--- src/rtl/mul_pkg.sv ---
// Shared defaults and FSM encoding for the multiplier dot-product accumulator.
package mul_pkg;

    localparam int DEF_DATA_W  = 8;
    localparam int DEF_VEC_LEN = 4;
    localparam int DEF_MUL_LAT = 2;
    localparam int DEF_ACC_W   = DEF_DATA_W + $clog2(DEF_VEC_LEN);

    typedef enum logic [1:0] {
        FILL  = 2'd0,
        DRAIN = 2'd1,
        DONE  = 2'd2
    } state_t;

endpackage

--- src/rtl/mul_vld_dly.sv ---
// DEPTH-cycle valid delay line with synchronous flush; tail bit is the delayed valid.
module mul_vld_dly #(
    parameter int DEPTH = 2
) (
    input  logic clk,
    input  logic rst_n,
    input  logic i_flush,
    input  logic i_vld,
    output logic o_vld
);

    logic [DEPTH-1:0] r_sr;

    generate
        if (DEPTH == 1) begin : g_one
            always_ff @(posedge clk or negedge rst_n) begin
                if (!rst_n) begin
                    r_sr <= '0;
                end else if (i_flush) begin
                    r_sr <= '0;
                end else begin
                    r_sr <= i_vld;
                end
            end
        end else begin : g_multi
            always_ff @(posedge clk or negedge rst_n) begin
                if (!rst_n) begin
                    r_sr <= '0;
                end else if (i_flush) begin
                    r_sr <= '0;
                end else begin
                    r_sr <= {r_sr[DEPTH-2:0], i_vld};
                end
            end
        end
    endgenerate

    assign o_vld = r_sr[DEPTH-1];

endmodule

--- src/rtl/mul_acc_dot.sv ---
// Accumulates VEC_LEN multiplier products into one dot product, gating operand issue
// and presenting the sum on a valid/ready port held stable under backpressure.
module mul_acc_dot
    import mul_pkg::*;
#(
    parameter int DATA_W  = DEF_DATA_W,
    parameter int VEC_LEN = DEF_VEC_LEN,
    parameter int MUL_LAT = DEF_MUL_LAT,
    parameter int ACC_W   = DATA_W + $clog2(VEC_LEN)
) (
    input  logic              clk,
    input  logic              rst_n,
    input  logic              clr,
    input  logic              op_valid,
    output logic              op_ready,
    input  logic [DATA_W-1:0] mul_out,
    output logic [ACC_W-1:0]  sum_out,
    output logic              sum_valid,
    input  logic              sum_ready,
    output logic              busy
);

    localparam int              CNT_W    = (VEC_LEN > 1) ? $clog2(VEC_LEN) : 1;
    localparam logic [CNT_W-1:0] LAST_IDX = CNT_W'(VEC_LEN - 1);

    state_t            r_state;
    state_t            w_state_nxt;
    logic [CNT_W-1:0]  r_iss_cnt;
    logic [CNT_W-1:0]  r_prd_cnt;
    logic [ACC_W-1:0]  r_acc;
    logic [ACC_W-1:0]  r_sum;

    logic              w_accept;
    logic              w_tail;
    logic              w_last_iss;
    logic              w_last_prd;
    logic [ACC_W-1:0]  w_prod_ext;
    logic [ACC_W-1:0]  w_acc_sum;

    assign op_ready   = (r_state == FILL);
    assign w_accept   = op_valid & op_ready;
    assign w_last_iss = w_accept && (r_iss_cnt == LAST_IDX);
    assign w_last_prd = w_tail && (r_prd_cnt == LAST_IDX);
    assign w_prod_ext = ACC_W'(mul_out);
    assign w_acc_sum  = r_acc + w_prod_ext;

    // Tail of this pipe lines up with mul_out carrying the matching product.
    mul_vld_dly #(
        .DEPTH (MUL_LAT)
    ) u_vld_dly (
        .clk     (clk),
        .rst_n   (rst_n),
        .i_flush (clr),
        .i_vld   (w_accept),
        .o_vld   (w_tail)
    );

    always_ff @(posedge clk or negedge rst_n) begin
        if (!rst_n) begin
            r_state <= FILL;
        end else begin
            r_state <= w_state_nxt;
        end
    end

    always_comb begin
        w_state_nxt = r_state;
        case (r_state)
            FILL:    if (w_last_iss) w_state_nxt = DRAIN;
            DRAIN:   if (w_last_prd) w_state_nxt = DONE;
            DONE:    if (sum_ready)  w_state_nxt = FILL;
            default: w_state_nxt = FILL;
        endcase
        if (clr) begin
            w_state_nxt = FILL;
        end
    end

    always_ff @(posedge clk or negedge rst_n) begin
        if (!rst_n) begin
            r_iss_cnt <= '0;
        end else if (clr) begin
            r_iss_cnt <= '0;
        end else if (w_accept) begin
            r_iss_cnt <= w_last_iss ? '0 : r_iss_cnt + 1'b1;
        end
    end

    // sum_out is deliberately left untouched by clr; only a completion rewrites it.
    always_ff @(posedge clk or negedge rst_n) begin
        if (!rst_n) begin
            r_prd_cnt <= '0;
            r_acc     <= '0;
            r_sum     <= '0;
        end else if (clr) begin
            r_prd_cnt <= '0;
            r_acc     <= '0;
        end else if (w_tail) begin
            if (w_last_prd) begin
                r_sum     <= w_acc_sum;
                r_acc     <= '0;
                r_prd_cnt <= '0;
            end else begin
                r_acc     <= (r_prd_cnt == '0) ? w_prod_ext : w_acc_sum;
                r_prd_cnt <= r_prd_cnt + 1'b1;
            end
        end
    end

    assign sum_out   = r_sum;
    assign sum_valid = (r_state == DONE);
    assign busy      = (r_state != FILL) || (r_iss_cnt != '0);

endmodule

--- config.mk ---
export PLATFORM = ihp-sg13g2
export DESIGN_NAME = mul_acc_dot
export DESIGN_NICKNAME = d
export VERILOG_FILES = /design/src/rtl/mul_pkg.sv /design/src/rtl/mul_vld_dly.sv /design/src/rtl/mul_acc_dot.sv
export SDC_FILE = /design/constraint.sdc
export NUM_CORES = 1
export LEC_CHECK = 0
export BUFFER_PORTS_ARGS = -buffer_cell sg13g2_buf_2
export CAP_MARGIN = 10
export CORE_MARGIN = 25
export CORE_UTILIZATION = 52
export CTS_BUF_LIST = sg13g2_buf_4 sg13g2_buf_8 sg13g2_buf_16
export DETAILED_ROUTE_END_ITERATION = 7
export HOLD_SLACK_MARGIN = 0.12
export PLACE_DENSITY = 0.83
export SYNTH_ARGS = -nofsm -noshare
export SYNTH_HDL_FRONTEND = slang
export SYNTH_HIERARCHICAL = 1
export SYNTH_SLANG_ARGS = --single-unit
--- constraint.sdc ---
create_clock -name clk -period 1.55 [get_ports clk]
set_input_delay 0.2325 -clock clk [delete_from_list [all_inputs] [get_ports clk]]
set_output_delay 0.2325 -clock clk [all_outputs]
set_load 0.01 [all_outputs]
# Word-level counts from Yosys, hierarchy flattened
# Index checks and enable logic that the tools add are counted.
dict set report totals {
  in_bits 13
  reg_bits 28
  out_inout_bits 13
}
dict set report classes {
  mux 16
  eq_ne 7
  n_reduce_logical 11
  addsub 3
  bitwise_logic 2
}
# cell count
set ops {}
lappend ops {{$mux 10} 4}
lappend ops {{$mux 2} 11}
lappend ops {{$add 10x8->10} 1}
lappend ops {{$reduce_bool 2->1} 4}
lappend ops {{$eq 2x2->1 const B} 3}
lappend ops {{$ne 3x2->1 const B} 2}
lappend ops {{$pmux 2 s3} 1}
lappend ops {{$reduce_and 3->1} 2}
lappend ops {{$add 2x1->2 const B} 2}
lappend ops {{$logic_not 2->1} 2}
lappend ops {{$ne 3x3->1 const B} 1}
lappend ops {{$eq 2x1->1 const B} 1}
lappend ops {{$logic_and 1x1->1} 2}
lappend ops {{$and 1x1->1} 1}
lappend ops {{$logic_or 1x1->1} 1}
lappend ops {{$not 1->1} 1}

# Longest topological paths before layout
# Gate-level depths: netlist (run 1).
dict set report depth {
  word_depth 6
  mapped_depth 7
}

# By module
# The synthesis (run 1) kept the hierarchy.
# module n_inst cells_per_inst area_each_um2
set modules_own_cells {}
lappend modules_own_cells {mul_acc_dot 1 181 2810.4}
lappend modules_own_cells {mul_vld_dly 1 4 116.1}

# Worst setup path before layout (run 1)
# OpenSTA, ideal clock, no wires.
dict set report synth_timing {
  path_type {reg2reg}
  startpoint {register r_acc[0]}
  endpoint {register r_acc[6]}
  period_less_slack_ns 1.211
  required_time_ns 1.431
  setup_slack_ns 0.339
  setup_time_ns 0.119
  n_path_buf 0
  path_stages_with_launch 8
  arrival_time_ns 1.091
  cell_sequence {dfrbpq_1 -> nand3_1 -> a221oi_1 -> or3_1 -> and2_1 -> xnor2_1 -> or4_2 -> nand3_1}
}
dict set report synth_between {
  elab_chain_cells 5
}
# item line
set synth_lines {}
lappend synth_lines {{start, declared} mul_acc_dot.sv:30} ;# logic [ACC_W-1:0] r_acc;
lappend synth_lines {{start signal, assigned} mul_acc_dot.sv:104} ;# r_acc <= (r_prd_cnt == '0) ? w_prod_ext : w_acc_sum;
lappend synth_lines {{$add 10x8->10} mul_acc_dot.sv:45} ;# assign w_acc_sum = r_acc + w_prod_ext;
lappend synth_lines {{$mux 10} mul_acc_dot.sv:104}
lappend synth_lines {{$mux 10} mul_acc_dot.sv:99} ;# if (w_last_prd) begin
lappend synth_lines {{$mux 10} mul_acc_dot.sv:98} ;# end else if (w_tail) begin
lappend synth_lines {{$mux 10} mul_acc_dot.sv:95} ;# end else if (clr) begin
# Every way passes these cells. The select of a mux whose other input is x is not followed.
# A chain may end at the register's enable or synchronous reset.

# Worst setup path in the final report (run 1)
# Ends and elaborated chain as after synthesis.

==> qor.yml, run 1 <==
status: "completed"
ys_ff_latch: 28
cts_max_level: 2
tap_cells: 0
end_kind: "flop"
final-seq-area_um2: 1372
r2r_cells: 7
wl_metal4_um: 93
p_per_area_nw_per_um2: 438.9
cts_tree: "done"
yosysSeqAreaShare_pct: 46.87
synth_top_area_share_pct: 46.87
synth_top_cell_by_area: "dfrbpq_1"
grt_pass1_wl_um: 7840
die_y_um: 125.0
path_class: "reg -> reg"
reg2reg_to: "r_acc[6]$_DFFE_PN0P_"
die_w_um: 125.0
slew_viol_final: 0
hp-class: "in -> reg"
hp-start: "clr"
numCtsBuffers: 5
hold_buffers: 0
max_slew_margin_pct: 88.54
synth_nets: 198
overflow: 0
crit_required_ns: 1.63
drv_fanout: 0
worstMarginPinSlew_ns: 0.2874
clk_latency_ns: 0.20
place_inst: 214
vias_per_cell: 5.881
fin_tns_setup_ns: 0
ant_nets: 0
synth_warnings: 4
drt_iter0_drc: 56
vias: 1288
diodes: 0
maxCapViolCount: 0
hold_ws_ns: 0.2095
synth.distinct_cells: 26
fin_crit_ns: 1.356
metal3WireLength_um: 2361
synthFlopType: "dfrbpq_1"
fill_cells: 290
finalCritPeriodShare_pct: 87.51
crit_path_max_fanout: 6
startpoint: "r_acc[0]$_DFFE_PN0P_"
instances_no_fill: 219
rows: 19
grt_usage_pct: 4.501
globalplace.congestion: 0.5069
setup_violations: 0
port_buffers: 25
dr.pass1.iters: 4
grt_pass1_vias: 1311
wl_metal2_um: 2336
post-dp-hpwl_um: 3820
cts_resized: 0
cts.sinks: 28
multiInputGateArea_um2: 1475
cp-endpoint: "r_acc[6]$_DFFE_PN0P_"
drc_errors: 0
drive_above_1_share_pct: 16.44
ir_drop_uv: 3448
cts_setup_buffers: 0
pin_count: 26
coreArea_um2: 5343
grt_max_degree: 9
hold_violations: 0
synth_most_common_cell: "dfrbpq_1"
area_growth_pct: 11.28
ys_top_cells_by_count: "dfrbpq_1, nand2_1, o21ai_1, xnor2_1, nor2_1"
dieArea_um2: 15630
cp-start-kind: "flop"
synth_area_leaders: "dfrbpq_1, xnor2_1, nand2_1"
fin_nets: 234
antenna_found_initial: 0
fin_skew_ns: 0.006924
rsz0062_at_grt: "no"
wl_um: 4791
cts_root_buf: "buf_4"
start_util_pct: 54.77
cp.arrival_ns: 1.44
crit-reg2reg-launch: "r_acc[0]$_DFFE_PN0P_"
ctsLongestPathBuffers: 2
clkSlewWorstSetupHoldPaths_ns: 0.05
avgSynthCellArea_um2: 15.82
p_leak_nw: 144.6
wl_per_cell_um: 21.88
synthesis.area_um2: 2927
syn_inst: 185
reg2reg_setup_slack_ns: 0.19
max_freq_ghz: 0.7372
how the worst min path moves through the flow:
stage	slack, ns	end	cells past startpoint
floorplan	0.24	u_vld_dly/r_sr[1]$_DFF_PN0_	1
global placement	0.25	u_vld_dly/r_sr[1]$_DFF_PN0_	1
detailed placement	0.25	u_vld_dly/r_sr[1]$_DFF_PN0_	1
CTS	0.20	r_state[1]$_DFFE_PN0P_	2
global route	0.20	r_state[1]$_DFFE_PN0P_	2
finish	0.21	r_state[1]$_DFFE_PN0P_	2
metrics by stage:
stage / setup slack, ns / util [%] / cell area, um^2 / power (W)
2_1_floorplan: 0.3393 / - / 2927 / 0.001118
3_3_place_gp: 0.1595 / 59.59 / 3184 / 0.001174
3_5_place_dp: 0.1385 / 59.59 / 3184 / 0.001178
4_1_cts: 0.1953 / 60.95 / 3257 / 0.001443
5_1_grt: 0.08771 / 60.95 / 3257 / 0.001487
6_report: 0.1936 / 60.95 / 3257 / 0.001429
sequential cells by signal, summed over array words and instances, names as in the netlist:
name / flops
r_state: 2
r_prd_cnt: 2
r_iss_cnt: 2
sum_out: 10
r_acc: 10
u_vld_dly/r_sr: 2
cell usage in the layout, fill, tap and decap left out, types with 4 or more instances in the layout:
| cell type | synthesis | layout |
|---|---|---|
| buf_1 | 5 | 8 |
| buf_2 | 0 | 26 |
| o21ai_1 | 19 | 19 |
| inv_1 | 8 | 8 |
| nand3_1 | 8 | 8 |
| xnor2_1 | 19 | 19 |
| a22oi_1 | 4 | 4 |
| nand2_1 | 24 | 24 |
| nor2b_1 | 6 | 6 |
| nor2_1 | 18 | 18 |
| and2_1 | 7 | 7 |
| dfrbpq_1 | 28 | 28 |
| a21oi_1 | 6 | 6 |
| xor2_1 | 7 | 7 |
| buf_4 | 0 | 5 |
| or2_1 | 4 | 4 |
layer usage:
layer | GRT usage [%] | vias to the layer above | part of all wire, %
Metal1 | - | 712 | -
Metal4 | 0 | 0 | 1.9
Metal5 | 0 | - | 0
Metal3 | 7.834 | 14 | 49
Metal2 | 10.44 | 562 | 49
final cells by class:
cell class | count | area share (%)
Inverter | 8 | 1.337
Clock buffer | 5 | 2.228
Timing Repair Buffer | 34 | 9.025
Sequential cell | 28 | 42.12
Multi-Input combinational cell | 144 | 45.29
kinds of logic after synthesis:
logic type / after synthesis / share of synthesized area, %
and+or+nand+nor: 81 / 24.06
xor gates and xnor gates: 26 / 12.90
buffers and inverters: 13 / 2.728
DFF: 28 / 46.87
AOI/OAI and AO/OA: 34 / 11.59
muxes: 3 / 1.860
where the power goes:
part           internal, W  switching (W)
sequential         0.00101      0.0000171
clock             0.000119       0.000146
combinational    0.0000620      0.0000756
critical path, stage by stage, from the launching register on:
cell and delay, ns:
dfrbpq_1 0.26, nand3_1 0.13, a221oi_1 0.21, or3_1 0.16
and2_1 0.11, xnor2_1 0.11, or4_2 0.22, nand3_1 0.05
Note: power is estimated with default switching activity, not from simulation.
==> run 2: changes to the inputs <==
- ABC_AREA: not set -> 1
- PLACE_DENSITY: 0.83 -> 0.84
==> run 2 against run 1 <==
Effect of this change: utilization rose by 1.9 points; synthesized cell count is 8.1% lower; die area shrank 4.6%; sequential share of layout area rose by 2.7 points; hold slack improved by 0.038 ns; largest cell class is now registers; fmax is 1.2% lower; total power is 17% higher; critical path type unchanged; routed wire length fell by 3.7%; clock skew decreased by 0.0030 ns; clock-buffer cell count unchanged; first-iteration DRC count rose by 18%; global-route usage is 0.065 points higher.
==> qor.yml, run 2 <==
yosysSeqAreaShare_pct: 50.74  # +3.9 points
final-seq-area_um2: 1372  # unchanged
max_freq_ghz: 0.7287  # -1.2%
avgSynthCellArea_um2: 15.90  # +0.53%
max_slew_margin_pct: 90.74  # +2.2 points
start_util_pct: 55.56  # +0.78 points
drc_errors: 0  # unchanged
final_cell_mix: "dfrbpq_1, buf_2, nand2_1"
synth-compound-area-share_pct: 10.74  # -0.85 points
antenna_found_initial: 0  # unchanged
p_leak_nw: 129.0  # -11%
synth_xor_area_share_pct: 8.054  # -4.8 points
ys_ff_latch: 28  # unchanged
clk_latency_ns: 0.19  # about the same
synth.distinct_cells: 19  # -27%
finalCritPeriodShare_pct: 88.53  # +1.0 points
ant_nets: 0  # unchanged
synthesis.area_um2: 2703  # -7.6%
synth-simple-area-share_pct: 21.14  # -2.9 points
grt_usage_pct: 4.566  # +0.065 points
worstMarginPinSlew_ns: 0.2321  # -0.05536 ns
drv_fanout: 0  # unchanged
p_int_w: 0.001327  # +11%
fin_crit_ns: 1.372  # +0.01585 ns
drt_iter0_drc: 66  # +18%
ir_drop_uv: 7182  # +110%
ctsLongestPathBuffers: 2  # unchanged
grt_max_degree: 9  # unchanged
p_switching_w: 0.0003470  # +45%
coreArea_um2: 4866  # -8.9%
cts_tree: "done"
overflow: 0  # unchanged
vias: 1204  # -6.5%
synth_area_leaders: "dfrbpq_1, o21ai_1, nand2_1"
globalplace.congestion: 0.4791  # -5.5%
hold_buffers: 0  # unchanged
pin_count: 26  # unchanged
fin_tns_setup_ns: 0  # unchanged
status: "completed"
synthFlopType: "dfrbpq_1"
cts.sinks: 28  # unchanged
drive_above_1_share_pct: 23.08  # +6.6 points
die_w_um: 122.1  # -2.3%
slew_viol_final: 0  # unchanged
wl_per_cell_um: 22.18  # +1.4%
grt.busiest_layer: "Metal2"
synth_top_area_share_pct: 50.74  # +3.9 points
fin_nets: 223  # -4.7%
synth_top_cell_by_area: "dfrbpq_1"
ys_top_cells_by_count: "dfrbpq_1, nand2_1, inv_1"
p_clk_share_pct: 15.2  # -3.4 points
end_kind: "flop"
clkSlewWorstSetupHoldPaths_ns: 0.04  # about the same
final_area_um2: 3061  # -6.0%
numCtsBuffers: 5  # unchanged
synth_most_common_cell: "dfrbpq_1"
grt_pass1_wl_um: 7430  # -5.2%
p_per_area_nw_per_um2: 546.9  # +25%
grt_pass1_vias: 1198  # -8.6%
swShare_pct: 20.73  # +4.0 points
cp-start-kind: "flop"
cts_max_level: 2  # unchanged
port_buffers: 25  # unchanged
synth_mux_area_share_pct: 4.698  # +2.8 points
diodes: 0  # unchanged
synth_comb_area_leader: "simple AND/OR/NAND/NOR gates"
synth_nets: 183  # -7.6%
rsz0062_at_grt: "no"
area_growth_pct: 13.22
grt_util_metal3_pct: 6.943  # -0.89 points
hold_violations: 0  # unchanged
vias_per_cell: 5.788  # -1.6%
hp-class: "in -> reg"
dr.pass1.iters: 4  # unchanged
syn_inst: 170  # -8.1%
crit_required_ns: 1.63  # about the same
multiInputGateArea_um2: 1207  # -18%
final_common_cell: "dfrbpq_1"
maxCapViolCount: 0  # unchanged
cp.arrival_ns: 1.45  # about the same
placed_cell_area_um2: 2981  # -6.4%
fill_cells: 254  # -12%
setup_violations: 0  # unchanged
cts_root_buf: "buf_4"
tap_cells: 0  # unchanged
share_comb_of_total_power_pct: 18.4  # +8.8 points
fin_skew_ns: 0.003942  # -0.002983 ns
rows: 18  # -1
crit_path_max_fanout: 3  # -3
metal4_usage_pct: 0.1609  # +0.16 points
die_y_um: 122.1  # -2.3%
dieArea_um2: 14910  # -4.6%
synth_warnings: 4  # unchanged
post-dp-hpwl_um: 3841  # +0.54%
path_class: "reg -> reg"
wl_um: 4613  # -3.7%
seq_power_share_pct: 66.4  # -5.4 points
cts_resized: 0  # unchanged
globalRoutemetal2Util_pct: 11.74  # +1.3 points
[run 2: kinds of logic (layout without fill, tap and decap cells)]
kind of cell | after synthesis | count (layout)
mux | 7 | 7
buf+inv | 22 | 60
xor+xnor | 15 | 15
flops | 28 | 28
compound gates | 32 | 32
simple gates | 66 | 66
[run 2: power by group through the flow]
stage	clock network, W	logic, W	registers, W
final	0.000254	0.000308	0.00111
after floorplan	0	0.000194	0.00112
after CTS	0.000266	0.000310	0.00111
after detailed placement	0	0.000308	0.00113
after global placement	0	0.000296	0.00112
after global routing	0.000290	0.000345	0.00112
[run 2: cell type report]
| type | instances | area share (%) |
|---|---|---|
| sequential | 28 | 44.81 |
| multi-input combinational | 120 | 39.42 |
| timing repair buffer | 34 | 9.544 |
| inverter | 21 | 3.853 |
| clock buffer | 5 | 2.371 |
[run 2: worst paths after layout]
check                                            start                           to  slack (ns)  cells past startpoint
setup reg to reg                  r_acc[0]$_DFFE_PN0P_         r_acc[9]$_DFFE_PN0P_        0.18                     18
min in group asynchronous                        rst_n     r_prd_cnt[0]$_DFFE_PN0P_        0.28                      1
max in group asynchronous                        rst_n       sum_out[4]$_DFFE_PN0P_        0.97                      2
hold reg to reg            u_vld_dly/r_sr[0]$_DFF_PN0_  u_vld_dly/r_sr[1]$_DFF_PN0_        0.26                      2
hold / removal                               sum_ready       r_state[1]$_DFFE_PN0P_        0.25                      3
setup / recovery                  r_acc[0]$_DFFE_PN0P_         r_acc[9]$_DFFE_PN0P_        0.18                     18
[run 2: critical path: stages (launching register included)]
cell and delay [ns]:
dfrbpq_1 0.23, nand2_2 0.08, o21ai_1 0.12, nand2_1 0.09, nand2_2 0.05, nand2_2 0.05
nand2_2 0.05, nand2_2 0.05, nand2_2 0.05, nand2_2 0.05, nand2_2 0.05, nand2_2 0.05
nand2_2 0.05, nand2_2 0.05, nand2_2 0.05, nand2_1 0.05, nand2_1 0.05, nand3_1 0.07
nand2_1 0.04
[run 2: repair_timing]
item / in CTS / in global routing
endpoints found under the hold margin: 0 / 0
setup buffers: 0 / 1
setup endpoints to repair: 0 / 4
[run 2: per-stage QoR]
| stage | total power, W | util, % | std cells | hold WS (ns) | setup slack (ns) |
|---|---|---|---|---|---|
| floorplan | 0.001314 | - | 170 | 0.2398 | 0.2986 |
| CTS | 0.001689 | 62.75 | 207 | 0.2387 | 0.1524 |
| finish | 0.001674 | 62.90 | 208 | 0.2473 | 0.1777 |
| global placement | 0.001417 | 61.26 | 202 | 0.2427 | 0.1613 |
| global route | 0.001754 | 62.90 | 208 | 0.2449 | 0.02484 |
| detailed placement | 0.001434 | 61.26 | 202 | 0.2447 | 0.09016 |
[run 2: layer usage]
layer   vias up  wire length [um]
Metal5        -                 0
Metal4        0               113
Metal3       17              1987
Metal2      534              2512
Metal1      653                 -
==> run 3: changes to the inputs <==
- CORE_ASPECT_RATIO: not set -> 0.75
- SYNTH_HIERARCHICAL: 1 -> not set
- clock period: 1.55 -> 1.6 ns (I/O delays scaled with it)
==> run 3 against run 2 <==
Effect of this change: die area grew 0.94%; hold slack lost 0.037 ns; largest cell class unchanged; critical path depth is the same.
==> qor.yml, run 3 <==
status: "completed"
end_kind: "flop"
p_per_area_nw_per_um2: 546.6  # about the same
drive_above_1_share_pct: 20.47  # -2.6 points
slew_viol_final: 0  # unchanged
port_buffers: 25  # unchanged
power.total_w: 0.001676  # +0.12%
wl_per_cell_um: 20.98  # -5.4%
synth_top_cell_by_area: "dfrbpq_1"
rsz0062_at_grt: "no"
cts.sinks: 28  # unchanged
post-dp-hpwl_um: 3728  # -2.9%
grt_pass1_vias: 1290  # +7.7%
cp-start-kind: "flop"
cp.arrival_ns: 1.49  # +0.04 ns
fin_crit_ns: 1.416  # +0.04360 ns
crit_path_max_fanout: 3  # unchanged
vias: 1218  # +1.2%
globalplace.congestion: 0.4962  # +3.6%
ctsLongestPathBuffers: 2  # unchanged
clkSlewWorstSetupHoldPaths_ns: 0.05  # about the same
cts_root_buf: "buf_4"
hold_violations: 0  # unchanged
avgSynthCellArea_um2: 15.21  # -4.3%
synth.distinct_cells: 17  # -2
synthFlopType: "dfrbpq_1"
synth_warnings: 1  # -3
fin_tns_setup_ns: 0  # unchanged
max_slew_margin_pct: 88.69  # -2.1 points
setup_violations: 0  # unchanged
final_cell_mix: "dfrbpq_1, inv_1, nand2_1, buf_2"
synth_area_leaders: "dfrbpq_1, nand2_1, a21oi_1"
hp-class: "in -> reg"
r2r_cells: 18  # unchanged
path_class: "reg -> reg"
grt_pass1_wl_um: 7603  # +2.3%
die_y_um: 112.7  # -7.7%
drt_iter0_drc: 71  # +7.6%
reg2reg_setup_slack_ns: 0.18  # about the same
synth_most_common_cell: "dfrbpq_1"
slowest_stage: "dfrbpq_1"
drc_errors: 0  # unchanged
synth_top_area_share_pct: 50.37  # -0.37 points
maxCapViolCount: 0  # unchanged
yosysSeqAreaShare_pct: 50.37  # -0.37 points
grt_max_degree: 9  # unchanged
cts_setup_buffers: 0  # unchanged
numCtsBuffers: 5  # unchanged
synthesis.area_um2: 2723  # +0.74%
reg2reg_to: "r_acc[9]$_DFFE_PN0P_"
fin_nets: 230  # +3.1%
ant_nets: 0  # unchanged
dieArea_um2: 15050  # +0.94%
worstMarginPinSlew_ns: 0.2836  # +0.05152 ns
drv_fanout: 0  # unchanged
p_leak_nw: 135.8  # +5.3%
cts_max_level: 2  # unchanged
syn_inst: 179  # +5.3%
cp_cell_sequence: "nand2_2, o21ai_1, nand2_1, nand2_2, nand2_2, nand2_2, nand2_2, nand2_2, nand2_2, nand2_2, nand2_2, nand2_2, nand2_2, nand2_2, nand2_1, nand2_1, nand3_1, nand2_1"
synth_nets: 192  # +4.9%
hold_buffers: 0  # unchanged
startpoint: "r_acc[0]$_DFFE_PN0P_"
cts_resized: 0  # unchanged
ys_ff_latch: 28  # unchanged
clk_latency_ns: 0.19  # about the same
diodes: 0  # unchanged
grt_usage_pct: 4.464  # -0.10 points
vias_per_cell: 5.665  # -2.1%
final_common_cell: "dfrbpq_1"
fill_cells: 281  # +11%
cp-endpoint: "r_acc[9]$_DFFE_PN0P_"
ir_drop_uv: 2977  # -59%
antenna_found_initial: 0  # unchanged
die_w_um: 133.6  # +9.4%
rows: 16  # -2
start_util_pct: 54.23  # -1.3 points
wl_um: 4510  # -2.2%
area_growth_pct: 12.59
overflow: 0  # unchanged
pin_count: 26  # unchanged
slowest_delay_ns: 0.22  # about the same
crit_required_ns: 1.68  # +0.05 ns
dr.pass1.iters: 4  # unchanged
max_freq_ghz: 0.7063  # -3.1%
coreArea_um2: 5022  # +3.2%
ys_top_cells_by_count: "dfrbpq_1, inv_1, nand2_1"
fin_skew_ns: 0.004157  # +0.0002149 ns
cpMostUsedCell: "nand2_2"
crit-reg2reg-launch: "r_acc[0]$_DFFE_PN0P_"
hold_depth: 2  # -1
finalCritPeriodShare_pct: 88.49  # about the same
tap_cells: 0  # unchanged
cts_tree: "done"
[run 3: power by group]
part	switching, W	total [W]	internal [W]
Combinational	0.000201	0.000324	0.000123
Clock	0.000137	0.000252	0.000116
Sequential	0.0000399	0.00110	0.00106
[run 3: area by class of cell]
type | instances | area (um^2) | area share (%)
clock buffers | 5 | 72.58 | 2.367
inverters | 27 | 147.0 | 4.793
multi-input cells | 121 | 1183 | 38.58
flip-flops and latches | 28 | 1372 | 44.73
repair buffers | 34 | 292.1 | 9.527
[run 3: logic make-up (layout without fill, tap and decap cells)]
logic type,Yosys count,after routing,share of synthesized area (%)
AND/OR/NAND/NOR,64,64,19.85
multiplexers,4,4,2.665
AO/OA/AOI/OAI,38,38,12.92
flip-flops,28,28,50.37
buffers and inverters,30,66,6.196
XOR/XNOR,15,15,7.995
[run 3: metal layers]
layer   wire (um)  global-route usage, %  vias to the layer above
Metal1          -                      -                      666
Metal2       2370                  11.06                      536
Metal3       2066                  7.253                       16
Metal4         73                      0                        0
Metal5          0                      0                        -
[run 3: how the worst min path moves through the flow]
| stage | start | end | slack, ns |
|---|---|---|---|
| 5_1_grt | clr | u_vld_dly.r_sr[1]$_DFF_PN0_ | 0.21 |
| 3_5_place_dp | u_vld_dly.r_sr[0]$_DFF_PN0_ | u_vld_dly.r_sr[1]$_DFF_PN0_ | 0.25 |
| 4_1_cts | clr | u_vld_dly.r_sr[1]$_DFF_PN0_ | 0.20 |
| 6_report | clr | u_vld_dly.r_sr[1]$_DFF_PN0_ | 0.21 |
| 2_1_floorplan | u_vld_dly.r_sr[0]$_DFF_PN0_ | u_vld_dly.r_sr[1]$_DFF_PN0_ | 0.24 |
| 3_3_place_gp | u_vld_dly.r_sr[0]$_DFF_PN0_ | u_vld_dly.r_sr[1]$_DFF_PN0_ | 0.25 |
[run 3: worst max-delay path: cells and delay by family, from the launching register on]
| family | cells | cell delay, ns |
|---|---|---|
| compound gates | 1 | 0.15 |
| flops | 1 | 0.22 |
| simple gates | 17 | 0.93 |
[run 3: through the flow]
stage	hold WS [ns]	std cells	setup slack [ns]	util, %	cell area (um^2)
CTS	0.2023	215	0.1957	61.05	3066
finish	0.2106	215	0.1841	61.05	3066
floorplan	0.2432	179	0.3411	-	2723
global route	0.2081	215	0.03092	61.05	3066
global placement	0.2493	210	0.1791	59.61	2994
detailed placement	0.2523	210	0.1300	59.61	2994
